===== src/rtl/ide_pkg.sv =====
// Shared IDE register map, status bit values and transfer-sequencer state
// encoding used by the ide_xfer_sequencer slice.
package ide_pkg;

   localparam logic [3:0] REG_STATUS_IRQ = 4'd0;
   localparam logic [3:0] REG_ERROR      = 4'd1;
   localparam logic [3:0] REG_IOCONTROL  = 4'd2;
   localparam logic [3:0] REG_IOPOS      = 4'd3;
   localparam logic [3:0] REG_STATUS     = 4'd4;
   localparam logic [3:0] REG_IOTARGET   = 4'd5;
   localparam logic [3:0] REG_FLAGS      = 4'd6;

   localparam logic [7:0] BSY  = 8'h80;
   localparam logic [7:0] DRDY = 8'h40;
   localparam logic [7:0] DSC  = 8'h10;
   localparam logic [7:0] DRQ  = 8'h08;
   localparam logic [7:0] ERR  = 8'h01;
   localparam logic [7:0] ABRT = 8'h04;

   // The same flags bit is written to clear the data flag and read to see it.
   localparam logic [7:0] FLAG_DATA     = 8'h20;
   localparam int         FLAG_DATA_BIT = 5;

   typedef enum logic [3:0] {
      IDLE,
      SET_DIR,
      FILL,
      ARM_POS,
      ARM_TGT,
      ARM_CLR,
      ARM_STAT,
      WAIT_DATA,
      POST_BSY,
      DRAIN,
      FINISH,
      ABT_ERR,
      ABT_STAT
   } xfer_state_t;

endpackage


===== src/rtl/ide_xfer_timer.sv =====
// WAIT_DATA watchdog for ide_xfer_sequencer; compiled only when
// IDE_XFER_TIMEOUT_EN is defined, so the default build carries no counter.
`ifdef IDE_XFER_TIMEOUT_EN
module ide_xfer_timer #(
   parameter int TIMEOUT_CYCLES = 1000000
) (
   input  logic clk,
   input  logic rst_,
   input  logic clear,
   output logic expired
);

   localparam int W = $clog2(TIMEOUT_CYCLES + 1);

   logic [W-1:0] cnt;

   // Expires on the TIMEOUT_CYCLES-th cycle after clear drops, then holds.
   assign expired = (cnt == W'(TIMEOUT_CYCLES - 1));

   always_ff @(posedge clk) begin
      if (!rst_) begin
         cnt <= '0;
      end else if (clear) begin
         cnt <= '0;
      end else if (!expired) begin
         cnt <= cnt + W'(1);
      end
   end

endmodule
`endif


===== src/rtl/ide_xfer_sequencer.sv =====
// Sequences IDE PIO block transfers through the register file and AVR buffer.
// Optional WAIT_DATA timeout: define IDE_XFER_TIMEOUT_EN.
module ide_xfer_sequencer
   import ide_pkg::*;
#(
   parameter int BLOCK_WORDS    = 256,
   parameter int TIMEOUT_CYCLES = 1000000
) (
   input  logic       clk,
   input  logic       rst_,
   input  logic       start,
   input  logic       dir,
   input  logic [7:0] nblocks,
   input  logic       abort,
   input  logic       blk_ack,
   output logic       busy,
   output logic       done,
   output logic       err,
   output logic       blk_ready,
   output logic [3:0] reg_a,
   output logic [7:0] reg_wd,
   output logic       reg_we,
   input  logic [7:0] reg_rdata
);

   localparam logic [7:0] IOTARGET = 8'(BLOCK_WORDS - 1);

   xfer_state_t state, state_nxt;
   logic        dir_q, dir_nxt;
   logic        first_q, first_nxt;
   logic [8:0]  cnt_q, cnt_nxt;
   logic        err_nxt;
   logic        busy_nxt, done_nxt, blk_ready_nxt, we_nxt;
   logic [3:0]  a_nxt;
   logic [7:0]  wd_nxt;
   logic        tmo;

`ifdef IDE_XFER_TIMEOUT_EN
   ide_xfer_timer #(
      .TIMEOUT_CYCLES(TIMEOUT_CYCLES)
   ) u_timer (
      .clk    (clk),
      .rst_   (rst_),
      .clear  (state != WAIT_DATA),
      .expired(tmo)
   );
`else
   // TIMEOUT_CYCLES stays on the interface but can never fire here.
   assign tmo = (TIMEOUT_CYCLES < 0);
`endif

   always_comb begin
      // NOTE: every variable gets a default first so no path infers a latch.
      state_nxt = state;
      dir_nxt   = dir_q;
      first_nxt = first_q;
      cnt_nxt   = cnt_q;
      err_nxt   = err;

      unique case (state)
         IDLE: begin
            if (start) begin
               state_nxt = SET_DIR;
               dir_nxt   = dir;
               first_nxt = 1'b1;
               cnt_nxt   = (nblocks == 8'd0) ? 9'd256 : {1'b0, nblocks};
               err_nxt   = 1'b0;
            end
         end
         SET_DIR:  state_nxt = dir_q ? ARM_POS : FILL;
         FILL:     if (blk_ack) state_nxt = ARM_POS;
         ARM_POS:  state_nxt = ARM_TGT;
         ARM_TGT:  state_nxt = ARM_CLR;
         ARM_CLR:  state_nxt = ARM_STAT;
         ARM_STAT: begin
            state_nxt = WAIT_DATA;
            first_nxt = 1'b0;
         end
         WAIT_DATA: begin
            if (reg_rdata[FLAG_DATA_BIT]) begin
               cnt_nxt = cnt_q - 9'd1;
               if (dir_q)                state_nxt = POST_BSY;
               else if (cnt_q != 9'd1)   state_nxt = FILL;
               else                      state_nxt = FINISH;
            end else if (tmo) begin
               state_nxt = ABT_ERR;
            end
         end
         POST_BSY: state_nxt = DRAIN;
         DRAIN:    if (blk_ack) state_nxt = (cnt_q != 9'd0) ? ARM_POS : FINISH;
         FINISH:   state_nxt = IDLE;
         ABT_ERR:  state_nxt = ABT_STAT;
         ABT_STAT: state_nxt = IDLE;
         default:  state_nxt = IDLE;
      endcase

      // Abort wins over ack, data flag and timeout; the abort path itself runs to completion.
      if (abort && !(state inside {IDLE, ABT_ERR, ABT_STAT})) begin
         state_nxt = ABT_ERR;
         cnt_nxt   = cnt_q;
      end

      // Outputs are decoded from the state being entered, then registered.
      busy_nxt      = (state_nxt != IDLE);
      done_nxt      = (state_nxt inside {FINISH, ABT_STAT});
      blk_ready_nxt = (state_nxt inside {FILL, DRAIN});
      if (state_nxt == ABT_STAT) err_nxt = 1'b1;

      we_nxt = 1'b0;
      a_nxt  = 4'd0;
      wd_nxt = 8'd0;
      unique case (state_nxt)
         SET_DIR: begin
            we_nxt = 1'b1; a_nxt = REG_IOCONTROL; wd_nxt = {7'b0, dir_nxt};
         end
         ARM_POS: begin
            we_nxt = 1'b1; a_nxt = REG_IOPOS; wd_nxt = 8'h00;
         end
         ARM_TGT: begin
            we_nxt = 1'b1; a_nxt = REG_IOTARGET; wd_nxt = IOTARGET;
         end
         ARM_CLR: begin
            we_nxt = 1'b1; a_nxt = REG_FLAGS; wd_nxt = FLAG_DATA;
         end
         ARM_STAT: begin
            // First host-to-device block is announced without an interrupt.
            we_nxt = 1'b1;
            a_nxt  = (dir_nxt && first_nxt) ? REG_STATUS : REG_STATUS_IRQ;
            wd_nxt = DRDY | DSC | DRQ;
         end
         WAIT_DATA: a_nxt = REG_FLAGS;
         POST_BSY: begin
            we_nxt = 1'b1; a_nxt = REG_STATUS; wd_nxt = BSY | DRDY | DSC;
         end
         FINISH: begin
            we_nxt = 1'b1;
            a_nxt  = dir_nxt ? REG_STATUS_IRQ : REG_STATUS;
            wd_nxt = DRDY | DSC;
         end
         ABT_ERR: begin
            we_nxt = 1'b1; a_nxt = REG_ERROR; wd_nxt = ABRT;
         end
         ABT_STAT: begin
            we_nxt = 1'b1; a_nxt = REG_STATUS_IRQ; wd_nxt = DRDY | DSC | ERR;
         end
         default: ;
      endcase
   end

   // NOTE: sequential state uses non-blocking assignments only.
   always_ff @(posedge clk) begin
      if (!rst_) begin
         state     <= IDLE;
         dir_q     <= 1'b0;
         first_q   <= 1'b0;
         cnt_q     <= 9'd0;
         busy      <= 1'b0;
         done      <= 1'b0;
         err       <= 1'b0;
         blk_ready <= 1'b0;
         reg_we    <= 1'b0;
         reg_a     <= 4'd0;
         reg_wd    <= 8'd0;
      end else begin
         state     <= state_nxt;
         dir_q     <= dir_nxt;
         first_q   <= first_nxt;
         cnt_q     <= cnt_nxt;
         busy      <= busy_nxt;
         done      <= done_nxt;
         err       <= err_nxt;
         blk_ready <= blk_ready_nxt;
         reg_we    <= we_nxt;
         reg_a     <= a_nxt;
         reg_wd    <= wd_nxt;
      end
   end

endmodule


===== config.mk =====
export PLATFORM = asap7
export DESIGN_NAME = ide_xfer_sequencer
export DESIGN_NICKNAME = d
export VERILOG_FILES = /design/src/rtl/ide_pkg.sv /design/src/rtl/ide_xfer_timer.sv /design/src/rtl/ide_xfer_sequencer.sv
export SDC_FILE = /design/constraint.sdc
export NUM_CORES = 1
export LEC_CHECK = 0
export ABC_AREA = 1
export BUFFER_PORTS_ARGS = -buffer_cell BUFx2_ASAP7_75t_R
export CORE_MARGIN = 1.2
export CORE_UTILIZATION = 25
export CORNER = TC
export CTS_BUF_LIST = BUFx8_ASAP7_75t_R
export CTS_CLUSTER_DIAMETER = 25
export CTS_CLUSTER_SIZE = 40
export DETAILED_ROUTE_END_ITERATION = 6
export GPL_TIMING_DRIVEN = 1
export HOLD_SLACK_MARGIN = 12.0
export PLACE_DENSITY = 0.54
export RECOVER_POWER = 100
export SLEW_MARGIN = 30
export SYNTH_ARGS = -nofsm -noshare
export SYNTH_HDL_FRONTEND = slang
export SYNTH_HIERARCHICAL = 1
export SYNTH_MINIMUM_KEEP_SIZE = 0
export SYNTH_SLANG_ARGS = --single-unit

===== constraint.sdc =====
# times in ps, capacitances in fF
create_clock -name clk -period 488 [get_ports clk]
set_input_delay 73.2 -clock clk [delete_from_list [all_inputs] [get_ports clk]]
set_output_delay 73.2 -clock clk [all_outputs]
set_load 5 [all_outputs]

===== asap7_excerpts/config.mk =====
# Excerpt of asap7/config.mk
# The design's config.mk overrides what is set with ?=.
export DONT_USE_CELLS          = *x1p*_ASAP7* *xp*_ASAP7*
export DONT_USE_CELLS          += SDF* ICG*
export IO_PLACER_H             ?= M4
export IO_PLACER_V             ?= M5
export PLACE_DENSITY ?= 0.60
export MIN_ROUTING_LAYER       ?= M2
export MIN_CLK_ROUTING_LAYER   ?= M4
export MAX_ROUTING_LAYER       ?= M7

===== asap7_excerpts/tech.lef =====
# Excerpt of asap7/lef/asap7_tech_1x_201209.lef
LAYER M2
  TYPE ROUTING ;
  DIRECTION HORIZONTAL ;
  WIDTH 0.018 ;
  PITCH 0.045 0.036 ;
END M2
LAYER M3
  TYPE ROUTING ;
  DIRECTION VERTICAL ;
  PITCH 0.036 ;
  WIDTH 0.018 ;
END M3
LAYER M4
  TYPE ROUTING ;
  DIRECTION HORIZONTAL ;
  PITCH 0.048 ;
  WIDTH 0.024 ;
END M4
LAYER M5
  TYPE ROUTING ;
  DIRECTION VERTICAL ;
  PITCH 0.048 ;
  WIDTH 0.024 ;
END M5
LAYER M6
  TYPE ROUTING ;
  DIRECTION HORIZONTAL ;
  PITCH 0.064 ;
  WIDTH 0.032 ;
END M6
LAYER M7
  TYPE ROUTING ;
  DIRECTION VERTICAL ;
  PITCH 0.064 ;
  WIDTH 0.032 ;
  TYPE ROUTING ;
  DIRECTION VERTICAL ;
END M7
# Excerpt of asap7/lef/asap7sc7p5t_28_R_1x_220121a.lef
SITE asap7sc7p5t
  CLASS CORE ;
  SIZE 0.054 BY 0.270 ;
END asap7sc7p5t

===== asap7_excerpts/setRC.tcl =====
# Excerpt of asap7/setRC.tcl
# kohm/um and fF/um, for estimates until the routed wires are extracted.
set_layer_rc -layer M2 -resistance 4.62311E-02 -capacitance 1.84542E-01
set_layer_rc -layer M3 -resistance 3.63251E-02 -capacitance 1.53955E-01
set_layer_rc -layer M4 -resistance 2.03083E-02 -capacitance 1.89434E-01
set_layer_rc -layer M5 -resistance 1.93005E-02 -capacitance 1.71593E-01
set_layer_rc -layer M6 -resistance 1.18619E-02 -capacitance 1.76146E-01
set_layer_rc -layer M7 -resistance 1.25311E-02 -capacitance 1.47030E-01
set_wire_rc -signal -resistance 3.23151E-02 -capacitance 1.73323E-01
set_wire_rc -clock -resistance 5.13971E-02 -capacitance 1.44549E-01

===== asap7_excerpts/cells.lib =====
/* Excerpt of the cell library that the flow read, with its values unchanged. Cells: for some kinds
   of gate, the type with the most total area after synthesis (run 1). It also covers part of the
   worst setup path after layout (run 1). Some of that path's arcs have their delay table, with only
   the index points near the path's slews and loads. Of an arc's conditions, only those that set its
   delay on the path are kept. The other tables are samples, cut to their first index points. Units
   and nominal conditions, the same in each file, are given once. Everything else is left out. */
/* asap7/lib/NLDM/asap7sc7p5t_AO_RVT_TT_nldm_211120.lib.gz */
library (asap7sc7p5t_AO_RVT_TT_nldm_211120) {
  delay_model : table_lookup;
  capacitive_load_unit (1,ff);
  leakage_power_unit : "1pW";
  time_unit : "1ps";
  voltage_unit : "1V";
  nom_temperature : 25;
  nom_voltage : 0.7;
  operating_conditions (PVT_0P7V_25C) {
    process : 1;
    temperature : 25;
    voltage : 0.7;
  }
  lu_table_template (delay_template_7x7_x1) {
    variable_1 : input_net_transition;
    variable_2 : total_output_net_capacitance;
  }
  cell (AO21x1_ASAP7_75t_R) {
    area : 0.08748;
    pin (Y) {
      direction : output;
      function : "(A1 * A2) + (B)";
      timing () {
        related_pin : "B";
        timing_sense : positive_unate;
        timing_type : combinational;
        when : "(!A1 * A2)";
        cell_fall (delay_template_7x7_x1) {
          index_1 ("5, 10, 20");
          index_2 ("0.72, 1.44");
          values ( \
            "20.81, 23.8612", \
            "22.0584, 25.1099", \
            "24.6174, 27.6486" \
          );
        }
      }
    }
    pin (A1) {
      direction : input;
      capacitance : 0.556025;
    }
    pin (A2) {
      direction : input;
      capacitance : 0.57002;
    }
    pin (B) {
      direction : input;
      capacitance : 0.570737;
    }
  }
}
/* asap7/lib/NLDM/asap7sc7p5t_SEQ_RVT_TT_nldm_220123.lib */
library (asap7sc7p5t_SEQ_RVT_TT_nldm_220123) {
  lu_table_template (delay_template_7x7) {
    variable_1 : input_net_transition;
    variable_2 : total_output_net_capacitance;
  }
  power_lut_template (passive_power_template_7x1) {
    variable_1 : input_transition_time;
  }
  cell (DFFHQNx1_ASAP7_75t_R) {
    area : 0.2916;
    leakage_power () {
      value : 229.737;
    }
    pin (QN) {
      direction : output;
      function : "IQN";
      timing () {
        related_pin : "CLK";
        timing_sense : non_unate;
        timing_type : rising_edge;
        cell_rise (delay_template_7x7) {
          index_1 ("10, 20");
          index_2 ("2.88, 5.76");
          values ( \
            "61.4278, 74.7336", \
            "64.6866, 77.9935" \
          );
        }
      }
    }
    pin (CLK) {
      direction : input;
      capacitance : 0.474736;
      internal_power () {
        when : "(!D * !QN)";
        fall_power (passive_power_template_7x1) {
          index_1 ("5, 10, 20");
          values ( \
            "0.573837, 0.570405, 0.564506" \
          );
        }
      }
    }
    pin (D) {
      direction : input;
      capacitance : 0.558822;
    }
    ff (IQN,IQNN) {
      clocked_on : "CLK";
      next_state : "!D";
    }
  }
}
/* asap7/lib/NLDM/asap7sc7p5t_SIMPLE_RVT_TT_nldm_211120.lib.gz */
library (asap7sc7p5t_SIMPLE_RVT_TT_nldm_211120) {
  lu_table_template (delay_template_7x7_x1) {
    variable_1 : input_net_transition;
    variable_2 : total_output_net_capacitance;
  }
  power_lut_template (power_template_7x7_x1) {
    variable_1 : input_transition_time;
    variable_2 : total_output_net_capacitance;
  }
  cell (NAND2x1_ASAP7_75t_R) {
    area : 0.08748;
    leakage_power () {
      value : 91.2355;
    }
    pin (Y) {
      direction : output;
      function : "(!A) + (!B)";
      timing () {
        related_pin : "A";
        timing_sense : negative_unate;
        timing_type : combinational;
        cell_rise (delay_template_7x7_x1) {
          index_1 ("20, 40");
          index_2 ("1.44, 2.88");
          values ( \
            "18.7545, 24.5881", \
            "25.3203, 32.1452" \
          );
        }
      }
    }
    pin (A) {
      direction : input;
      capacitance : 0.990183;
    }
    pin (B) {
      direction : input;
      capacitance : 0.990331;
    }
  }
  cell (NOR2x1_ASAP7_75t_R) {
    area : 0.08748;
    leakage_power () {
      value : 82.0628;
    }
    pin (Y) {
      direction : output;
      function : "(!A * !B)";
      timing () {
        related_pin : "B";
        timing_sense : negative_unate;
        timing_type : combinational;
        cell_fall (delay_template_7x7_x1) {
          index_1 ("40, 80");
          index_2 ("2.88, 5.76, 11.52");
          values ( \
            "26.2043, 36.3938, 55.0684", \
            "35.1044, 48.7026, 69.7167" \
          );
        }
      }
      internal_power () {
        related_pin : "B";
        rise_power (power_template_7x7_x1) {
          index_1 ("5, 10");
          index_2 ("0.72, 1.44, 2.88");
          values ( \
            "0.228081, 0.232551, 0.235763", \
            "0.22085, 0.227728, 0.229636" \
          );
        }
      }
    }
    pin (A) {
      direction : input;
      capacitance : 1.00136;
    }
    pin (B) {
      direction : input;
      capacitance : 1.01718;
    }
  }
}

# Use of the excerpt's cells after synthesis (run 1)
# synth_cell_usage
cell	count	area_um2
DFFHQNx1	30	8.748
NOR2x1	38	3.324
NAND2x1	31	2.712
AO21x1	13	1.137
other types (21)	130	11.795
all cells	242	27.717

# Slew, load and delay along the final worst setup path (run 1)
# With extracted wires. A load is pins plus wire; the timer also models wire resistance, so a delay can differ from the table's value at that load.
# layout_path_start
path_kind	register -> register
launch_clk_at_ps	46.7
# layout_arcs
cell	pins	edge_in_out	input_wire_delay_ps	input_transition_ps	load_fF	cell_delay_ps	out_arrival_ps
DFFHQNx1	CLK -> QN	rise -> rise	0.0	14.3	4.69	70.9	117.6
NOR2x1	A -> Y	rise -> fall	0.6	54.3	4.34	36.8	155.1
INVx1	A -> Y	fall -> rise	0.6	43.9	3.60	32.2	187.8
NOR2x1	B -> Y	rise -> fall	0.3	41.2	9.34	47.4	235.5
OA21x2	B -> Y	fall -> fall	0.2	75.5	0.64	34.0	269.7
AO21x1	B -> Y	fall -> fall	0.1	9.2	1.08	23.3	293.1
NOR2x1	A -> Y	fall -> rise	0.1	13.1	4.54	26.7	319.9
INVx1	A -> Y	rise -> fall	0.6	45.2	3.84	29.2	349.7
NAND2x1	A -> Y	fall -> rise	0.2	36.2	2.67	29.7	379.6
AO21x1	A1 -> Y	rise -> rise	0.1	36.0	0.99	23.8	403.6
OAI21x1	A2 -> Y	rise -> fall	0.0	15.6	7.84	30.0	433.6
NAND2x1	B -> Y	fall -> rise	2.0	67.1	0.68	21.7	457.3
# layout_path_end
arrival_time_ps	457.4
required_ps	522.6
setup_slack_ps	65.2

==> flow_summary_export.csv, run 1 <==
group,metric,value,unit
placement,place_congestion,0.539,
logic_synthesis,synth-seq-cells,30,
layout,number_of_nets_in_the_layout,298,
logic_synthesis,synth_seq_area_share,0.316,
layout,layout-area-overhead-vs-synth,18.6,%
cts,ctsHtreeMaxLevel,2,
sta,max_slew.worst_pin.slew,130,ps
placement,dpl_cell_area,31.9,um2
route,routed-wl-m4,33,um
floorplan,core_region_area,107,um2
min_path,min_from,"nblocks[2]",
sta,grt_setup_unrepaired,"false",
floorplan,num_io_pins,39,
logic_synthesis,ys.warnings.count,32,
min_path,whs_endpoint,"cnt_q[2]",
layout,proportion_of_layout_cells_with_a_drive_suffix_above_1,0.271,
layout,layout.cells.most_common_list,"INVx1_ASAP7_75t_R, NOR2x1_ASAP7_75t_R, NAND2x1_ASAP7_75t_R",
run_status,result_of_the_run,"completed",
floorplan,initial_utilization,0.258,
critical_path,timing.critical_path.required,523,ps
route,drt_iter0_markers,43,
floorplan,die-area,167,um2
critical_path,r2r-end,"reg_we",
cts,post_cts.resized_instances,0,
route,routed_via_density,5.44,
grt,grt_first_pass_wirelength,849,um
logic_synthesis,synth_fp_nets,264,
logic_synthesis,postSynth.asyncResetShare,0,
power,clockPowerShare,0.148,
layout,diodes,0,
power,combPwrFrac,0.583,
sta,final_period_minus_worst_setup_slack,423,ps
sta,maxClockFrequency,2.37,GHz
sta,report.final.setup_viol,0,
critical_path,worst_ep_arrival_time,457,ps
critical_path,critical_path.reg2reg.startpoint,"state[0]",
route,detail_route.wirelength,520,um
route,antenna_left,0,
cts,cts_inserted_buffers,5,
placement,io_buffer_count,30,
cts,post_cts_hold_buffer_count,0,
logic_synthesis,syn_area,27.7,um2
power,net_switching_power_figure,0.000226,W
critical_path,timing.critical_path.from_type,"flop",
cts,worst_skew_pair.late_latency,47,ps
power,seq_power_share,0.269,
layout,final_common_cell,"INVx1_ASAP7_75t_R",
critical_path,critical_path_class,"flop to flop",
placement,detailedPlacementHpwl,415,um
cts,cts_setup_buffers,0,
flow_run,maxCapViolCount,0,
layout,post-route-util,0.306,
route,wl_m3,242,um
critical_path,rrSetupSlack,65,ps
floorplan,die_width,12.9,um
route,wl_per_cell,1.47,um
layout,finalNonFillerCells,353,
placement,dp_cells,345,
min_path,hold_depth,4,
power,pwr_density,14600,nW/um2
grt,vias_in_the_first_global_route,1907,
logic_synthesis,post_synth.cell_area_avg,0.115,um2
cts,tritoncts,"done",
logic_synthesis,post_synth_main_area_contributors,"DFFHQNx1_ASAP7_75t_R, NOR2x1_ASAP7_75t_R, NAND2x1_ASAP7_75t_R",
critical_path,end_kind,"flop",
cts,clkTransAtPathRegs,15,ps
cts,cts_num_sinks,30,
min_path,hold_class,"primary input to flop",
critical_path,worstPathMaxFanout,12,
logic_synthesis,synthDominantAreaCellType,"DFFHQNx1_ASAP7_75t_R",
floorplan,y_dimension_of_the_die,12.9,um
sta,fin_worst_skew,2.22,ps
logic_synthesis,synthesis.instances,242,
layout,layout.filler_cells,553,
critical_path,r2r_cells,11,
sta,finalSetupTns,0,ps
route,dr_total_vias,1919,
grt,gr-usage-all-layers,0.0398,
power,vdd_drop_max,3.23,mV
route,drc,0,
logic_synthesis,fraction_of_post_synthesis_cell_area_in_the_top_cell_type_by_area,0.316,
route,route.layer.m2.wl,217,um
logic_synthesis,dominantRegCellSynth,"DFFHQNx1_ASAP7_75t_R",
sta,slew_headroom,0.595,
grt,grt_start_max_net_pins,19,
sta,pins_over_slew_limit,0,
power,cellLeakagePower,26.9,nW
layout,fin_area,32.9,um2
power,p_int,0.000254,W
floorplan,fp-row-count,38,
logic_synthesis,synth_cell_types,25,
cts,clock_path_buffers,2,
sta,hold_viol_final,0,
route,drt_pass1_iterations,3,
cts,root_buffer,"BUFx8_ASAP7_75t_R",
grt,grt.overflow.total,0,
sta,post-route-period-util,0.866,
power,swShare,0.471,
-- how the worst max path moves through the flow --
stage | slack (ps) | end | from
6_report | 65 | reg_we | state[0]
5_1_grt | 39 | reg_we | state[0]
4_1_cts | 80 | reg_we | state[0]
3_5_place_dp | 79 | reg_we | state[0]
3_3_place_gp | 81 | reg_we | state[0]
2_1_floorplan | 125 | reg_we | state[3]
-- sequential cells by signal, summed over array words and instances (netlist names) --
register / flops
reg_we: 1
reg_a: 3
busy: 1
blk_ready: 1
done: 1
err: 1
dir_q: 1
state: 4
reg_wd: 7
cnt_q: 9
first_q: 1
-- power by group through the flow --
stage	logic, W	registers (W)	clock network, W
after floorplan	0.000246	0.000131	0
after global placement	0.000283	0.000133	0
after detailed placement	0.000284	0.000133	0
after CTS	0.000285	0.000131	0.0000728
after global routing	0.000296	0.000131	0.0000750
final	0.000280	0.000129	0.0000710
-- synth_stat cells, drive strengths merged, types with 3 or more instances --
cell type,count
AND2,7
AND3,5
AO21,13
AOI21,9
BUF,5
DFFHQN,30
INV,42
NAND2,33
NAND3,7
NOR2,39
OA21,21
OA211,4
OAI21,11
OR3,4
OR4,3
-- cell type report --
cell class                      count  area, um2  share of cell area
Inverter                           42       1.85              0.0563
Tie cell                            1     0.0437             0.00133
Timing Repair Buffer               32       2.35              0.0714
Clock buffer                        6       1.05              0.0319
Multi-Input combinational cell    164       16.5               0.501
Clock inverter                      2      0.146             0.00443
Sequential cell                    30       8.75               0.266
Tap cell                           76       2.22              0.0674
-- logic make-up (layout without fill, tap and decap cells) --
family | after synthesis | count (layout) | share of synthesized area
AND/OR/NAND/NOR | 100 | 100 | 0.347
buffers and inverters | 47 | 82 | 0.0842
flip-flops | 30 | 30 | 0.316
XOR/XNOR | 1 | 1 | 0.00579
other | 1 | 1 | 0.00158
AO/OA/AOI/OAI | 63 | 63 | 0.246
-- layer usage --
metal	part of all wire	vias to the layer above	track usage
M1	-	841	-
M2	0.42	987	0.0850
M3	0.47	68	0.0773
M4	0.063	23	0.0144
M5	0.052	0	0.0185
M6	0	0	0
M7	0	-	0
-- per-stage QoR --
stage          setup slack (ps)  power [W]  hold WS [ps]
6_report                   65.2   0.000480          69.5
5_1_grt                    38.6   0.000502          70.6
4_1_cts                    79.6   0.000489          69.0
3_5_place_dp               78.7   0.000417          71.1
3_3_place_gp               81.3   0.000416          71.3
2_1_floorplan               125   0.000378          67.9
-- critical path, cell delays in order, from the launching register on --
cell and delay (ps):
DFFHQNx1_ASAP7_75t_R 71, NOR2x1_ASAP7_75t_R 37, INVx1_ASAP7_75t_R 32, NOR2x1_ASAP7_75t_R 47
OA21x2_ASAP7_75t_R 34, AO21x1_ASAP7_75t_R 23, NOR2x1_ASAP7_75t_R 27, INVx1_ASAP7_75t_R 29
NAND2x1_ASAP7_75t_R 30, AO21x1_ASAP7_75t_R 24, OAI21x1_ASAP7_75t_R 30, NAND2x1_ASAP7_75t_R 22
Note: power is estimated with default switching activity, not from simulation.
==> run 2: changes to the inputs <==
==> constraint.sdc (replaced) <==
# times in ps, capacitances in fF
create_clock -name clk -period 497 [get_ports clk]
set_input_delay 74.55 -clock clk [delete_from_list [all_inputs] [get_ports clk]]
set_output_delay 74.55 -clock clk [all_outputs]
set_load 5 [all_outputs]
==> flow_summary_export.csv, run 2 (synthesis results as in run 1) <==
group,metric,value,unit
power,pwr_density,14300,nW/um2
critical_path,timing.critical_path.required,533,ps
power,report.power.total,0.000465,W
cts,cts_num_sinks,30,
route,antenna_left,0,
placement,place_ws,90.0,ps
critical_path,worst_path_most_repeated_cell,"NAND2x1_ASAP7_75t_R",
floorplan,y_dimension_of_the_die,12.9,um
cts,cts_setup_buffers,0,
power,seq_power_share,0.274,
cts,root_buffer,"BUFx8_ASAP7_75t_R",
critical_path,critical_path.max_stage_delay,81,ps
floorplan,die-area,167,um2
floorplan,num_io_pins,39,
sta,maxClockFrequency,2.27,GHz
route,detail_route.wirelength,520,um
route,routed_via_density,5.60,
critical_path,crit_chain,"INVx1, NAND2x1, OA21x2, NAND2x1, OAI21x1, AOI211x1, AO21x1, OAI21x1, NAND2x1",
layout,diodes,0,
route,drt_pass1_iterations,2,
cts,worst_skew_pair.late_latency,47,ps
power,swShare,0.478,
layout,layout.cells.most_common_list,"INVx1_ASAP7_75t_R, NOR2x1_ASAP7_75t_R, NAND2x1_ASAP7_75t_R",
sta,max_slew.worst_pin.slew,132,ps
power,net_switching_power_figure,0.000222,W
floorplan,die_width,12.9,um
cts,ctsHtreeMaxLevel,2,
grt,grtUsagem4,0.0127,
critical_path,end_kind,"flop",
grt,grt_start_max_net_pins,19,
sta,final_period_minus_worst_setup_slack,441,ps
cts,clkTransAtPathRegs,15,ps
run_status,result_of_the_run,"completed",
sta,post-route-period-util,0.888,
placement,place_congestion,0.541,
layout,largest_registers,"cnt_q (9), reg_wd (7), state (4)",
floorplan,core_region_area,107,um2
grt,grt_use_m2,0.0843,
critical_path,timing.critical_path.from_type,"flop",
critical_path,critical-path-slowest-cell,"AOI211x1_ASAP7_75t_R",
sta,fin_worst_skew,2.24,ps
layout,final_common_cell,"INVx1_ASAP7_75t_R",
layout,proportion_of_layout_cells_with_a_drive_suffix_above_1,0.264,
floorplan,initial_utilization,0.258,
sta,hold_viol_final,0,
cts,cts_inserted_buffers,5,
layout,largest_register_ff_count,9,
critical_path,critical_path_class,"flop to flop",
grt,gr-usage-all-layers,0.0394,
min_path,hold_class,"primary input to flop",
placement,dp_cells,344,
power,vdd_drop_max,3.36,mV
critical_path,crit_buf_inv,1,
route,dr_total_vias,1970,
sta,slew_headroom,0.588,
layout,layout.filler_cells,553,
route,wl_per_cell,1.48,um
sta,grt_setup_unrepaired,"false",
grt,vias_in_the_first_global_route,1927,
critical_path,worstPathMaxFanout,9,
cts,post_cts_hold_buffer_count,0,
layout,number_of_nets_in_the_layout,297,
critical_path,worst_ep_arrival_time,477,ps
route,drt_iter0_markers,52,
grt,grt_first_pass_wirelength,847,um
power,cellLeakagePower,26.5,nW
grt,global_route.usage.m3,0.0767,
cts,clock_path_buffers,2,
sta,finalSetupTns,0,ps
grt,gr-max-usage-layer,"M2",
power,combPwrFrac,0.589,
route,drc,0,
critical_path,path_delay_family,"compound AO/OA/AOI/OAI gates",
sta,pins_over_slew_limit,0,
cts,post_cts.resized_instances,0,
placement,io_buffer_count,30,
layout,max_flop_register,"cnt_q",
power,p_int,0.000242,W
grt,grt.overflow.total,0,
placement,detailedPlacementHpwl,414,um
layout,finalNonFillerCells,352,
power,clockPowerShare,0.137,
sta,report.final.setup_viol,0,
flow_run,maxCapViolCount,0,
cts,tritoncts,"done",
sta,setup_ws,55.7,ps
floorplan,fp-row-count,38,
layout,layout-area-overhead-vs-synth,17.6,%
## run 2: cell types whose count changed in the layout (fill, tap and decap cells not counted)
cell | previous run | this run
BUFx3_ASAP7_75t_R | 1 | 0
BUFx8_ASAP7_75t_R | 6 | 5
INVx2_ASAP7_75t_R | 1 | 3
INVx3_ASAP7_75t_R | 2 | 1
NAND2x1_ASAP7_75t_R | 32 | 33
NAND2x2_ASAP7_75t_R | 1 | 0
## run 2: layer usage
| layer | vias up | part of all wire | routed length [um] |
|---|---|---|---|
| M1 | 839 | - | - |
| M2 | 1031 | 0.42 | 219 |
| M3 | 75 | 0.47 | 245 |
| M4 | 25 | 0.060 | 31 |
| M5 | 0 | 0.044 | 23 |
| M6 | 0 | 0 | 0 |
| M7 | - | 0 | 0 |
## run 2: final timing paths
path                            slack (ps)       end  startpoint  cells past startpoint
worst max-delay path                    56    reg_we    state[3]                      9
worst max register to register          56    reg_we    state[3]                      9
worst min-delay path                    71  cnt_q[2]  nblocks[2]                      4
worst min register to register          72   first_q     first_q                      2
## run 2: layout make-up
type / count / area, um2 / share of cell area
multi-input cells: 164 / 16.4 / 0.504
flip-flops and latches: 30 / 8.75 / 0.268
repair buffers: 31 / 2.26 / 0.0693
well taps: 76 / 2.22 / 0.0680
inverters: 42 / 1.85 / 0.0568
clock buffers: 5 / 0.875 / 0.0268
clock inverters: 3 / 0.190 / 0.00581
tie cells: 1 / 0.0437 / 0.00134
## run 2: worst min-delay path, cell delays in order
cell	delay [ps]
BUFx2_ASAP7_75t_R	16
NAND2x1_ASAP7_75t_R	11
AO21x1_ASAP7_75t_R	20
AOI21x1_ASAP7_75t_R	9
## run 2: metrics by stage
step	utilization	hold WS, ps	area, um2
after CTS	0.305	70.5	32.8
final	0.303	71.1	32.6
after global routing	0.303	71.6	32.6
after detailed placement	0.296	71.5	31.8
after global placement	0.296	71.2	31.8
after floorplan	-	67.9	27.7
## run 2: power by group through the flow
stage                     Sequential [W]  Clock [W]  Combinational, W
after detailed placement        0.000131          0          0.000278
after global routing            0.000128  0.0000670          0.000289
after CTS                       0.000129  0.0000647          0.000279
final                           0.000127  0.0000637          0.000274
after global placement          0.000131          0          0.000278
after floorplan                 0.000129          0          0.000242
